### src/rtl/alu_pkg.sv
// Shared definitions for the multi-cycle 8-bit ALU: op codes, FSM state
// encodings and the iteration terminal count.
package alu_pkg;

    typedef enum logic [1:0] {
        OP_ADD = 2'b00,
        OP_SUB = 2'b01,
        OP_MUL = 2'b10,
        OP_DIV = 2'b11
    } op_t;

    typedef enum logic [3:0] {
        S_IDLE  = 4'd0,
        S_GAP   = 4'd1,
        S_LOAD2 = 4'd2,
        S_LOAD3 = 4'd3,
        S_ADD   = 4'd4,
        S_SUB   = 4'd5,
        S_MUL   = 4'd6,
        S_DIV   = 4'd7,
        S_DONE  = 4'd8
    } state_t;

    // Last step index of the 8-step multiply/divide loops.
    localparam logic [2:0] ITER_LAST = 3'd7;

endpackage

### src/rtl/alu_counter3.sv
// 3-bit iteration counter for the multiply and divide loops.
// c3 flags the terminal count so the FSM can leave the loop after that step.
module alu_counter3
    import alu_pkg::*;
(
    input  logic       clk,
    input  logic       rst,
    input  logic       clr,
    input  logic       en,
    output logic [2:0] count,
    output logic       c3
);

    // Count register: clear has priority over enable.
    // NOTE: clocked state uses non-blocking (<=) so every register samples
    // the pre-edge values, independent of statement order.
    always_ff @(posedge clk or negedge rst) begin
        if (!rst) begin
            count <= 3'd0;
        end else if (clr) begin
            count <= 3'd0;
        end else if (en) begin
            count <= count + 3'd1;
        end
    end

    assign c3 = (count == ITER_LAST);

endmodule

### src/rtl/alu_top.sv
// Multi-cycle 8-bit ALU: add, sub, signed Booth multiply, unsigned 16/8
// restoring divide. Operands arrive one byte per cycle on inbus after start;
// the result is presented as {A,Q} on outbus and held until the next start.
module alu_top
    import alu_pkg::*;
(
    input  logic        clk,
    input  logic        rst,
    input  logic [7:0]  inbus,
    input  logic [1:0]  op,
    input  logic        start,
    output logic        final_pulse,
    output logic [15:0] outbus,
    output logic [3:0]  state,
    output logic [7:0]  A,
    output logic [7:0]  Q,
    output logic [7:0]  M,
    output logic        ready,
    output logic        c3_debug,
    output logic        op_latched_debug
);

    state_t      state_q;
    state_t      state_d;
    op_t         op_q;
    logic        q_m1;

    logic [2:0]  cnt;
    logic        cnt_last;
    logic        cnt_clr;
    logic        cnt_en;

    // Shared add/sub unit, 9-bit operands so multiply keeps the true sign and
    // divide can compare the shifted 9-bit partial remainder against M.
    logic [8:0]  alu_x;
    logic [8:0]  alu_y;
    logic        alu_sub;
    logic [9:0]  alu_sum;
    logic        booth_act;
    logic [8:0]  booth_a9;
    logic        div_ge;

    alu_counter3 u_counter (
        .clk   (clk),
        .rst   (rst),
        .clr   (cnt_clr),
        .en    (cnt_en),
        .count (cnt),
        .c3    (cnt_last)
    );

    assign cnt_clr = (state_q == S_LOAD2) || (state_q == S_LOAD3);
    assign cnt_en  = (state_q == S_MUL) || (state_q == S_DIV);

    // FSM state register.
    always_ff @(posedge clk or negedge rst) begin
        if (!rst) begin
            state_q <= S_IDLE;
        end else begin
            state_q <= state_d;
        end
    end

    // FSM next-state logic.
    // NOTE: default assignment first so no path leaves state_d unassigned,
    // which would otherwise infer a latch.
    always_comb begin
        state_d = state_q;
        case (state_q)
            S_IDLE:  if (start) state_d = S_GAP;
            S_GAP:   state_d = S_LOAD2;
            S_LOAD2: begin
                case (op_q)
                    OP_ADD:  state_d = S_ADD;
                    OP_SUB:  state_d = S_SUB;
                    OP_MUL:  state_d = S_MUL;
                    default: state_d = S_LOAD3;
                endcase
            end
            // Divide overflow (quotient would not fit, or M==0) skips the loop.
            S_LOAD3: state_d = (A >= inbus) ? S_DONE : S_DIV;
            S_ADD,
            S_SUB:   state_d = S_DONE;
            S_MUL,
            S_DIV:   if (cnt_last) state_d = S_DONE;
            S_DONE:  state_d = S_IDLE;
            default: state_d = S_IDLE;
        endcase
    end

    // FSM outputs, all decoded from the current state.
    always_comb begin
        final_pulse      = (state_q == S_DONE);
        ready            = (state_q == S_IDLE);
        op_latched_debug = (state_q != S_IDLE);
        state            = state_q;
    end

    // Operand selection for the shared add/sub unit.
    always_comb begin
        alu_x   = {1'b0, A};
        alu_y   = {1'b0, M};
        alu_sub = 1'b0;
        case (state_q)
            S_SUB: alu_sub = 1'b1;
            S_MUL: begin
                alu_x   = {A[7], A};
                alu_y   = {M[7], M};
                alu_sub = Q[0] & ~q_m1;
            end
            S_DIV: begin
                alu_x   = {A, Q[7]};
                alu_sub = 1'b1;
            end
            default: ;
        endcase
    end

    // Bit 9 of a subtraction is the no-borrow flag, i.e. alu_x >= alu_y.
    assign alu_sum   = {1'b0, alu_x} + {1'b0, (alu_sub ? ~alu_y : alu_y)} + {9'd0, alu_sub};
    assign booth_act = Q[0] ^ q_m1;
    assign booth_a9  = booth_act ? alu_sum[8:0] : {A[7], A};
    assign div_ge    = alu_sum[9];

    // Datapath registers: operand loading, arithmetic steps and result hold.
    always_ff @(posedge clk or negedge rst) begin
        if (!rst) begin
            A    <= 8'd0;
            Q    <= 8'd0;
            M    <= 8'd0;
            q_m1 <= 1'b0;
            op_q <= OP_ADD;
        end else begin
            case (state_q)
                S_IDLE: begin
                    if (start) begin
                        op_q <= op_t'(op);
                        if (op == OP_DIV) A <= inbus;
                        else              M <= inbus;
                    end
                end
                S_LOAD2: begin
                    case (op_q)
                        OP_ADD,
                        OP_SUB: begin
                            A <= inbus;
                            Q <= 8'd0;
                        end
                        OP_MUL: begin
                            Q    <= inbus;
                            A    <= 8'd0;
                            q_m1 <= 1'b0;
                        end
                        default: Q <= inbus;
                    endcase
                end
                S_LOAD3: begin
                    M <= inbus;
                    if (A >= inbus) begin
                        A <= 8'hFF;
                        Q <= 8'hFF;
                    end
                end
                S_ADD,
                S_SUB: A <= alu_sum[7:0];
                S_MUL: begin
                    // Arithmetic right shift of {A,Q,Q-1} using the 9-bit sign.
                    A    <= booth_a9[8:1];
                    Q    <= {booth_a9[0], Q[7:1]};
                    q_m1 <= Q[0];
                end
                S_DIV: begin
                    if (div_ge) begin
                        A <= alu_sum[7:0];
                        Q <= {Q[6:0], 1'b1};
                    end else begin
                        A <= {A[6:0], Q[7]};
                        Q <= {Q[6:0], 1'b0};
                    end
                end
                default: ;
            endcase
        end
    end

    assign outbus   = {A, Q};
    assign c3_debug = cnt_last;

endmodule

### config.mk
export PLATFORM = ihp-sg13g2
export DESIGN_NAME = alu_top
export DESIGN_NICKNAME = d
export VERILOG_FILES = /design/src/rtl/alu_pkg.sv /design/src/rtl/alu_counter3.sv /design/src/rtl/alu_top.sv
export SDC_FILE = /design/constraint.sdc
export NUM_CORES = 1
export LEC_CHECK = 0
export ABC_AREA = 1
export BUFFER_PORTS_ARGS = -buffer_cell sg13g2_buf_2
export CORE_AREA = 22 22 111 114
export DETAILED_ROUTE_END_ITERATION = 7
export DIE_AREA = 0 0 133 136
export GPL_TIMING_DRIVEN = 0
export PLACE_DENSITY = 0.86
export REMOVE_ABC_BUFFERS = 1
export SLEW_MARGIN = 20
export SYNTH_ARGS = -nofsm -noshare
export SYNTH_HDL_FRONTEND = slang
export SYNTH_SLANG_ARGS = --single-unit
### constraint.sdc
create_clock -name clk -period 3 [get_ports clk]
set_input_delay 0.45 -clock clk [delete_from_list [all_inputs] [get_ports clk]]
set_output_delay 0.45 -clock clk [all_outputs]
set_load 0.01 [all_outputs]
After elaboration in Yosys (flattened, before gate mapping)
Cells that the tools add are included.
{ "op_classes": {"bitwise": 4, "n_addsub": 3, "n_mux": 26, "n_eq_ne": 20, "n_reduce_logical": 21, "magnitude_cmp": 1} }
{ "op_table": {"columns": ["op", "count"], "rows": [
  ["$mux 8", 7],
  ["$pmux 8 s6", 1],
  ["$pmux 8 s2", 2],
  ["$pmux 8 s4", 1],
  ["$mux 9", 3],
  ["$pmux 4 s6", 1],
  ["$pmux 9 s2", 1],
  ["$eq 4x3->1 const B", 4],
  ["$mux 4", 3],
  ["$add 10x1->10", 1],
  ["$add 9x9->10", 1],
  ["$not 9->9", 1],
  ["$pmux 3 s3", 1],
  ["$eq 4x2->1 const B", 2],
  ["$ge 8x8->1", 1],
  ["$ne 2x2->1 const B", 4],
  ["$reduce_and 2->1", 4],
  ["$reduce_bool 4->1", 2],
  ["$reduce_or 2->1", 4],
  ["$mux 3", 2],
  ["$ne 2x1->1 const B", 3],
  ["$reduce_and 6->1", 1],
  ["$reduce_bool 2->1", 3],
  ["$reduce_bool 6->1", 1],
  ["other kinds (17)", 21]
]} }
{ "totals": {"in_bits": 13, "regBits": 34, "wordCells": 83, "output_inout_bits": 48} }

Longest topological paths before layout
Gate-level depths: netlist of run 1.
{ "logic_depth": {"word_depth": 8, "ltp_mapped": 26, "depth_no_buf": 26} }

Hierarchy
A second synthesis of run 1 with hierarchy kept.
{ "hier_totals": {"cells_unflattened": 380, "area_unflattened_um2": 4747.8} }
{ "modules_own_cells": {"columns": ["mod", "area_each_um2", "n_inst", "seq_area_each_um2", "cells_per_inst"], "rows": [
  ["alu_top", 4466.5, 1, 1518.7, 362],
  ["alu_counter3", 281.2, 1, 147.0, 18]
]} }

Worst setup path after synthesis of run 1
OpenSTA, ideal clock, no wires.
{ "synth_timing": {"path_type": "register to register", "startpoint": "register state_q[1] (netlist: state[1])", "endpoint": "register A[0]", "period_less_slack_ns": 2.054, "arrival_ns": 1.931, "path_stages_with_launch": 27, "n_path_buf": 0, "setup_slack_ns": 0.946, "setup_ns": 0.123, "required_ns": 2.877, "cell_sequence": "dfrbpq_1 -> inv_2 -> nor2_2 -> nand2_2 -> nor2_2 -> nand2_2 -> o21ai_1 -> nor2_1 -> o21ai_1 -> nand2_1 -> nand2_1 -> nand2_1 -> nand2_2 -> nand2_2 -> nand2_2 -> nand2_1 -> nand2_2 -> nand2_2 -> nand2_2 -> nand2_1 -> nand2_2 -> nand2_2 -> nand2_2 -> nand2_2 -> nand2_1 -> nand2_1 -> a21oi_1"} }
{ "synth_between": {"elab_chain_cells": 8, "elab_cells_between_ends": 25, "cone_classes": "add/sub: 2; eq/ne: 10; mux: 7; bitwise: 1; reduce/logical: 5"} }
{ "synth_lines": {"columns": ["element", "line", "source"], "rows": [
  ["start: declaration", "alu_top.sv:23", "state_t state_q;"],
  ["start signal: assignment", "alu_top.sv:60", "state_q <= state_d;"],
  ["$eq 4x3->1", "alu_top.sv:104, alu_top.sv:134", null],
  ["$reduce_or 2->1 (no line) or $mux 9 (tied branches)", null, null],
  ["$pmux 1 s2 or $not 9->9 (tied branches)", "alu_top.sv:104, alu_top.sv:120", null],
  ["$mux 9", "alu_top.sv:120", "assign alu_sum = {1'b0, alu_x} + {1'b0, (alu_sub ? ~alu_y : alu_y)} + {9'd0, alu_sub};"],
  ["$add 9x9->10", "alu_top.sv:120", null],
  ["$add 10x1->10", "alu_top.sv:120", null],
  ["$mux 8 or $mux 9 (tied branches)", "alu_top.sv:173, alu_top.sv:122", null],
  ["$pmux 8 s6", "alu_top.sv:134", "case (state_q)"],
  ["end signal: assignment", "alu_top.sv:138", "if (op == OP_DIV) A <= inbus;"],
  ["end signal: assignment", "alu_top.sv:174", "A <= alu_sum[7:0];"],
  ["end signal: assignment", "alu_top.sv:177", "A <= {A[6:0], Q[7]};"],
  ["end: declaration", "alu_top.sv:15", "output logic [7:0] A,"]
]} }
Parallel ways exist; a longest one is shown, timed or not. The select of a mux whose other input is x is not followed.
A chain may end at the register's enable or synchronous reset.

Worst setup path in the final report of run 1
{ "layout_timing": {"startpoint": "register state_q[1] (netlist: state[1])", "endpoint": "register A[4]"} }
The elaborated chain is that of the path after synthesis.

==> results_dict.tcl, run 1 <==
set metrics [dict create \
    cp_max_fo 8 \
    yosys_register_bits 34 \
    hold_buffers 0 \
    n_antenna_cell 0 \
    cts_buffers 9 \
    h-tree-depth 3 \
    synth_cell_types 24 \
    wire_per_inst_um 24.20 \
    drive_above_1_share_pct 20.09 \
    critical_path.endpoint_type "flop" \
    via_per_inst 6.155 \
    cts_root_buf "buf_4" \
    routed_wl_mm 10.60 \
    num_rows 24 \
    hold_end "u_counter.count[0]$_DFFE_PN0P_" \
    synth_area_um2 4554 \
    status "completed" \
    drt_iter0_drc 209 \
    drv_slew 0 \
    avgSynthCellArea_um2 12.44 \
    synth-seq-area-share_pct 36.58 \
    place_area_um2 5046 \
    crit_required_ns 3.10 \
    min_period_ns 2.713 \
    slew_headroom_pct 82.37 \
    num_vias 2696 \
    worstHoldStart "u_counter.count[0]$_DFFE_PN0P_" \
    worst_pin_slew_ns 0.4421 \
    cts.sinks 34 \
    rrSetupSlack_ns 0.29 \
    start_util_pct 56.53 \
    gp_congestion 0.5096 \
    ir_worst_vdd_mv 7.980 \
    hold_viol 0 \
    p_per_area_nw_per_um2 552.6 \
    critPathKind "flop to flop" \
    reg2reg_depth 29 \
    clk_pin_slew_ns 0.04 \
    antenna_found_initial 0 \
    synthCells 366 \
    place_hpwl_mm 8.536 \
    grtUsageTotal_pct 8.281 \
    grt_pass1_wl_mm 16.49 \
    cp.arrival_ns 2.81 \
    drc_errors 0 \
    drtPass1Iterations 4 \
    ios 61 \
    utilization_pct 65.14 \
    crit_path_start_kind "flop" \
    rsz0062_at_grt "no" \
    grt_pass1_vias 2553 \
    whs_path_depth 2 \
    reg2reg_from "state[1]$_DFFE_PN0P_" \
    setup_viol 0 \
    drv_fanout 0 \
    core_um2 8056 \
    grt_max_degree 9 \
    post-route-period-util_pct 90.42 \
    hold_slack_ns 0.3194 \
    clk_path_buf_depth 2 \
    final_area_um2 5247 \
    final_antenna_net_count 0 \
    die_area_um2 18090 \
    tns_ns 0 \
    clock.fmax_ghz 0.3686 \
    layout.nets 447 \
    area_growth_pct 15.22 \
    die_y_um 136 \
    n_tap_cell 0 \
    leakagePower_nw 204.2 \
    clk_latency_ns 0.23 \
    critical_path.most_common_cell "nand2_2" \
    io_buffers 60 \
    finClkSkew_ns 0.006622 \
    cts_tree "done" \
    ys_warn_count 1 \
    r2r-end "A[4]$_DFFE_PN0P_" \
    grt-ovfl-total 0 \
    maxCapViolCount 0 \
    cpMaxStageDelayCell "dfrbpq_1" \
    cpPeakStageDelay_ns 0.27 \
    die_x_um 133 \
    hp-class "flop to flop" \
]
synthesized netlist by cell type:
cell / count / area share, %
a21oi_1: 27 / 5.4
a21o_1: 2 / 0.56
buf_2: 1 / 0.20
and2_1: 4 / 0.80
nor2_2: 2 / 0.48
nand2_1: 65 / 10
nor2b_1: 6 / 1.2
xnor2_1: 18 / 5.7
nand4_1: 2 / 0.48
o21ai_1: 25 / 5.0
nand2b_1: 16 / 3.2
nand3_1: 12 / 2.4
nor2_1: 33 / 5.3
dfrbpq_1: 34 / 37
a22oi_1: 20 / 4.8
nor4_1: 3 / 0.72
buf_1: 21 / 3.3
mux2_1: 1 / 0.40
inv_1: 44 / 5.3
nor3_1: 3 / 0.60
xor2_1: 5 / 1.6
inv_2: 1 / 0.16
nand2_2: 14 / 3.3
a221oi_1: 7 / 2.2
cell usage in the layout, fill, tap and decap left out, drive strengths merged:
master  instances
nor2           35
nand4           2
o21ai          25
nor2b           6
mux2            1
nor4            3
a22oi          20
a221oi          7
a21o            2
dfrbpq         34
xnor2          18
nor3            3
buf            88
nand2b         16
and2            4
nand2          79
a21oi          27
nand3          12
xor2            5
inv            51
final cells by class:
cell class / count / area [um^2]
Multi-Input combinational cell: 265 / 2480
Clock inverter: 6 / 32.66
Inverter: 45 / 246.8
Sequential cell: 34 / 1666
Fill cell: 426 / 2809
Timing Repair Buffer: 79 / 691.3
Clock buffer: 9 / 130.6
power by group:
| group | internal [mW] | switching (mW) |
|---|---|---|
| logic | 0.660 | 0.920 |
| registers | 0.933 | 0.153 |
| clock network | 0.116 | 0.118 |
cell families after synthesis:
family                 count (synthesis)  synth area share, %
AO/OA/AOI/OAI                         81                17.91
AND/OR/NAND/NOR                      160                28.81
flip-flops                            34                36.58
buffers and inverters                 67                8.966
multiplexers                           1               0.3985
XOR/XNOR                              23                7.332
state kept, by name, summed over array words and instances, names as in the netlist:
| name | cells |
|---|---|
| q_m1 | 1 |
| A | 8 |
| Q | 8 |
| state | 4 |
| M | 8 |
| u_counter.count | 3 |
| op_q | 2 |
worst max-delay path: cells and delay by family, from the launching register on:
family                 cells  cell delay [ns]
buffers and inverters      4             0.46
AO/OA/AOI/OAI              3             0.30
flip-flops                 1             0.27
AND/OR/NAND/NOR           22             1.55
per-layer routing:
layer   up-vias  wire length, um  global-route usage (%)
Metal3      115             4722                   12.77
Metal1     1358                -                       -
Metal4        3              687                       0
Metal2     1220             5145                   21.59
Metal5        -               44                       0
timing repair:
item	CTS	global route
setup buffers	0	4
hold endpoints to repair	0	0
resized for setup	0	1
endpoints found under the setup margin	0	9
stage by stage:
stage               std cells  worst slack (ns)  power (mW)
finish                    438            0.2873       2.900
floorplan                 344            0.8249       2.136
global route              438         0.0001292       3.114
CTS                       434            0.2392       2.905
global placement          404            0.3642       2.596
detailed placement        419            0.2601       2.668
how the worst max path moves through the flow:
stage	startpoint	endpoint	slack, ns
floorplan	state[1]$_DFFE_PN0P_	A[0]$_DFFE_PN0P_	0.82
detailed placement	state[1]$_DFFE_PN0P_	A[7]$_DFFE_PN0P_	0.26
global route	state[1]$_DFFE_PN0P_	A[4]$_DFFE_PN0P_	0.0001
CTS	state[1]$_DFFE_PN0P_	A[7]$_DFFE_PN0P_	0.24
finish	state[1]$_DFFE_PN0P_	A[4]$_DFFE_PN0P_	0.29
global placement	state[1]$_DFFE_PN0P_	A[7]$_DFFE_PN0P_	0.36
Note: power is estimated with default switching activity, not from simulation.
==> run 2, diff against run 1 <==
Settings changed: BUFFER_PORTS_ARGS -buffer_cell sg13g2_buf_2 to default, CORE_AREA 22 22 111 114 to 22 22 107 110, DIE_AREA 0 0 133 136 to 0 0 129 132, DONT_BUFFER_PORTS from default to 1, PLACE_DENSITY 0.86 to 0.83.
==> results_dict.tcl, run 2 (synthesis results as in run 1) <==
set metrics [dict create \
    status "completed" \
    hold_viol 0 \
    die_area_um2 17030 \
    clk_pin_slew_ns 0.04 \
    r2r-end "A[1]$_DFFE_PN0P_" \
    grtUsagemetal4_pct 0 \
    cp.arrival_ns 2.86 \
    grt_pass1_vias 2329 \
    grt-ovfl-total 0 \
    core_um2 7345 \
    worstHoldStart "u_counter.count[1]$_DFFE_PN0P_" \
    min_period_ns 2.761 \
    rrSetupSlack_ns 0.24 \
    die_x_um 129 \
    setup_viol 0 \
    io_buffers 0 \
    busiest_layer "Metal2" \
    grtUsagemetal2_pct 20.08 \
    cts_buffers 9 \
    n_fill_cell 429 \
    grt_max_degree 35 \
    hold_slack_ns 0.3156 \
    wl_metal3_mm 4.196 \
    cts.sinks 34 \
    gp_congestion 0.5093 \
    tns_ns 0 \
    cts_root_buf "buf_4" \
    worst_pin_slew_ns 0.4694 \
    place_area_um2 4465 \
    num_vias 2356 \
    n_tap_cell 0 \
    final_antenna_net_count 0 \
    start_util_pct 62.01 \
    path_delay_family "simple AND/OR/NAND/NOR gates" \
    crit_required_ns 3.09 \
    wl_metal2_mm 4.698 \
    crit_path_start_kind "flop" \
    drv_fanout 0 \
    metal3_usage_pct 12.27 \
    slew_headroom_pct 81.28 \
    grtUsageTotal_pct 7.881 \
    critPathKind "flop to flop" \
    finClkSkew_ns 0.005872 \
    cpMaxStageDelayCell "dfrbpq_1" \
    drt_iter0_drc 142 \
    rsz0062_at_grt "no" \
    place_hpwl_mm 7.264 \
    top_regs "A (8), M (8), Q (8)" \
    clk_latency_ns 0.22 \
    reg2reg_from "state[1]$_DFFE_PN0P_" \
    area_growth_pct 1.833 \
    hp-class "flop to flop" \
    whs_path_depth 2 \
    die_y_um 132 \
    routed_wl_mm 9.445 \
    h-tree-depth 3 \
    hold_end "u_counter.count[1]$_DFFE_PN0P_" \
    clock.fmax_ghz 0.3621 \
    cp_max_fo 8 \
    layout.nets 379 \
    maxCapViolCount 0 \
    path_buf_inv 3 \
    ios 61 \
    layout_common_cells "nand2_1, inv_1, dfrbpq_1" \
    via_per_inst 6.368 \
    num_rows 23 \
    grt_pass1_wl_mm 14.96 \
    critical_path.most_common_cell "nand2_2" \
    drc_errors 0 \
    cpPeakStageDelay_ns 0.29 \
    metal4WireLength_um 445 \
    layout.cells.most_common "nand2_1" \
    clk_path_buf_depth 2 \
    drive_above_1_share_pct 7.297 \
    n_antenna_cell 0 \
    drtPass1Iterations 4 \
    drv_slew 0 \
    cts_tree "done" \
    post-route-period-util_pct 92.05 \
    reg2reg_depth 28 \
    antenna_found_initial 0 \
    final_area_um2 4638 \
    critical_path.endpoint_type "flop" \
    wire_per_inst_um 25.53 \
]
[run 2: per-layer routing]
layer   part of all wire [%]  vias to the layer above
Metal5                   1.1                        -
Metal3                    44                       65
Metal1                     -                     1215
Metal2                    50                     1070
Metal4                   4.7                        6
[run 2: per-stage QoR]
step	util [%]	cells	worst slack, ns
after floorplan	-	344	0.8249
after global placement	59.81	344	0.3088
after detailed placement	60.80	354	0.2376
after CTS	63.02	369	0.2094
after global routing	63.14	370	0.002364
final	63.14	370	0.2385
[run 2: worst max path at each step]
stage	startpoint	to	slack, ns	depth (start not counted)
after detailed placement	state[1]$_DFFE_PN0P_	A[6]$_DFFE_PN0P_	0.24	28
after global placement	state[1]$_DFFE_PN0P_	A[6]$_DFFE_PN0P_	0.31	26
after global routing	state[1]$_DFFE_PN0P_	A[4]$_DFFE_PN0P_	0.002	27
after CTS	state[1]$_DFFE_PN0P_	A[6]$_DFFE_PN0P_	0.21	28
after floorplan	state[1]$_DFFE_PN0P_	A[0]$_DFFE_PN0P_	0.82	26
final	state[1]$_DFFE_PN0P_	A[1]$_DFFE_PN0P_	0.24	28
[run 2: tightest hold or removal path: cells and delay by family (launching register included)]
| kind | cells | cell delay [ns] |
|---|---|---|
| and+or+nand+nor | 2 | 0.10 |
| DFF | 1 | 0.18 |
[run 2: repair_timing]
action / CTS / global route
hold buffers: 0 / 0
endpoints found under the hold margin: 0 / 0
gates resized for setup: 0 / 1
endpoints found under the setup margin: 0 / 8
setup buffers: 0 / 1
[run 2: area by class of cell]
type | count | area [um^2] | share of cell area (%)
inverters | 45 | 246.8 | 5.321
clock buffers | 9 | 130.6 | 2.817
clock inverters | 6 | 32.66 | 0.7042
multi-input cells | 265 | 2480 | 53.48
repair buffers | 11 | 81.65 | 1.761
flip-flops and latches | 34 | 1666 | 35.92
Power of run 2 is left out: the tool's default activity adds up to more than one toggle a clock period on the data nets, which glitch-free logic cannot reach.
==> run 3, diff against run 2 <==
Settings changed: CELL_PAD_IN_SITES_DETAIL_PLACEMENT from default to 2, CELL_PAD_IN_SITES_GLOBAL_PLACEMENT from default to 2, CORE_AREA 22 22 107 110 to 22 22 129 132, DIE_AREA 0 0 129 132 to 0 0 151 154, PLACE_DENSITY 0.83 to 0.87.
==> results_dict.tcl, run 3 (synthesis results as in run 1) <==
set metrics [dict create \
    status "completed" \
    num_rows 28 \
    placed_cells 353 \
    post-route-period-util_pct 91.76 \
    grt_pass1_wl_mm 18.50 \
    slew_headroom_pct 81.63 \
    hold_viol 0 \
    drive_above_1_share_pct 8.871 \
    drt_iter0_drc 142 \
    n_tap_cell 0 \
    cp.arrival_ns 2.86 \
    critPathKind "flop to flop" \
    cts_root_buf "buf_4" \
    place_hpwl_mm 9.219 \
    rrSetupSlack_ns 0.25 \
    finClkSkew_ns 0.008550 \
    critical_path.endpoint_type "flop" \
    layout.cells.most_common "nand2_1" \
    num_vias 2392 \
    layout_common_cells "nand2_1, inv_1, dfrbpq_1, nor2_1, a21oi_1" \
    min_period_ns 2.753 \
    wire_per_inst_um 32.61 \
    final-seq-area_um2 1667 \
    top_regs "A (8), M (8), Q (8)" \
    wl_metal2_mm 6.801 \
    routed_wl_mm 12.13 \
    n_antenna_cell 0 \
    layout.nets 381 \
    antenna_found_initial 0 \
    h-tree-depth 3 \
    drtPass1Iterations 4 \
    cts.sinks 34 \
    clk_latency_ns 0.24 \
    crit_path_start_kind "flop" \
    metal4WireLength_um 132 \
    gp_congestion 0.5141 \
    wl_metal3_mm 5.198 \
    utilization_pct 41.44 \
    io_buffers 0 \
    die_area_um2 23250 \
    area_growth_pct 2.629 \
    clock.fmax_ghz 0.3633 \
    core_um2 11280 \
    hp-class "input pin to async pin" \
    grt-ovfl-total 0 \
    cts_tree "done" \
    ios 61 \
    cts_buffers 9 \
    n_fill_cell 825 \
    clk_pin_slew_ns 0.05 \
    die_y_um 154 \
    grt_pass1_vias 2574 \
    start_util_pct 40.38 \
    cp_max_fo 8 \
    grtUsageTotal_pct 7.298 \
    via_per_inst 6.430 \
    cpPeakStageDelay_ns 0.25 \
    setup_viol 0 \
    final_antenna_net_count 0 \
    drc_errors 0 \
    maxCapViolCount 0 \
    hold_buffers 0 \
    multi_input_area_um2 2480 \
    drv_fanout 0 \
    cpMaxStageDelayCell "dfrbpq_2" \
    worst_pin_slew_ns 0.4606 \
    instances_no_fill 372 \
    crit_required_ns 3.11 \
    clk_path_buf_depth 2 \
    die_x_um 151 \
    critical_path.most_common_cell "nand2_2" \
    drv_slew 0 \
    grt_max_degree 35 \
]
## run 3: cell types whose count changed in the layout (fill, tap and decap cells not counted), sizes merged
cell  change
buf       +2
## run 3: path summary, 6_finish.rpt
check	cells after the start	start	to
hold reg to reg	2	u_counter.count[1]$_DFFE_PN0P_	u_counter.count[1]$_DFFE_PN0P_
max in group asynchronous	0	rst	A[0]$_DFFE_PN0P_
min in group clk	2	inbus[7]	M[7]$_DFFE_PN0P_
setup / recovery	29	state[1]$_DFFE_PN0P_	A[7]$_DFFE_PN0P_
hold / removal	0	rst	Q[0]$_DFFE_PN0P_
setup reg to reg	29	state[1]$_DFFE_PN0P_	A[7]$_DFFE_PN0P_
## run 3: worst max-delay path: cells and delay by family (launching register included)
family	cells	cell delay, ns
and+or+nand+nor	22	1.61
buffers and inverters	4	0.47
AOI/OAI and AO/OA	3	0.30
DFF	1	0.25
## run 3: per-layer routing
layer / part of all wire [%] / GRT usage, %
Metal5: 0 / 0
Metal3: 43 / 11.34
Metal4: 1.1 / 0
Metal2: 56 / 18.60
## run 3: final cells by class
| class | instances | share of cell area, % |
|---|---|---|
| sequential | 34 | 35.68 |
| clock buffer | 9 | 2.795 |
| multi-input combinational | 265 | 53.07 |
| timing repair buffer | 13 | 2.446 |
| inverter | 45 | 5.318 |
| clock inverter | 6 | 0.6988 |
## run 3: what timing repair did
action                     4_1_cts  5_1_grt
setup buffers                    0        4
gates resized for setup          2        4
setup endpoints to repair        9        9
pin swaps                        0        2
## run 3: metrics by stage
stage          area [um^2]  setup slack [ns]   TNS, ns  hold WS, ns
2_1_floorplan         4393            0.8249         0       0.2851
3_3_place_gp          4393            0.2270         0       0.2987
3_5_place_dp          4458          -0.05231   -0.3873       0.3058
4_1_cts               4625           0.05164         0       0.3045
5_1_grt               4674          -0.01759  -0.03289       0.3007
6_report              4674            0.2472         0       0.3124
Power of run 3 is left out for the same reason.
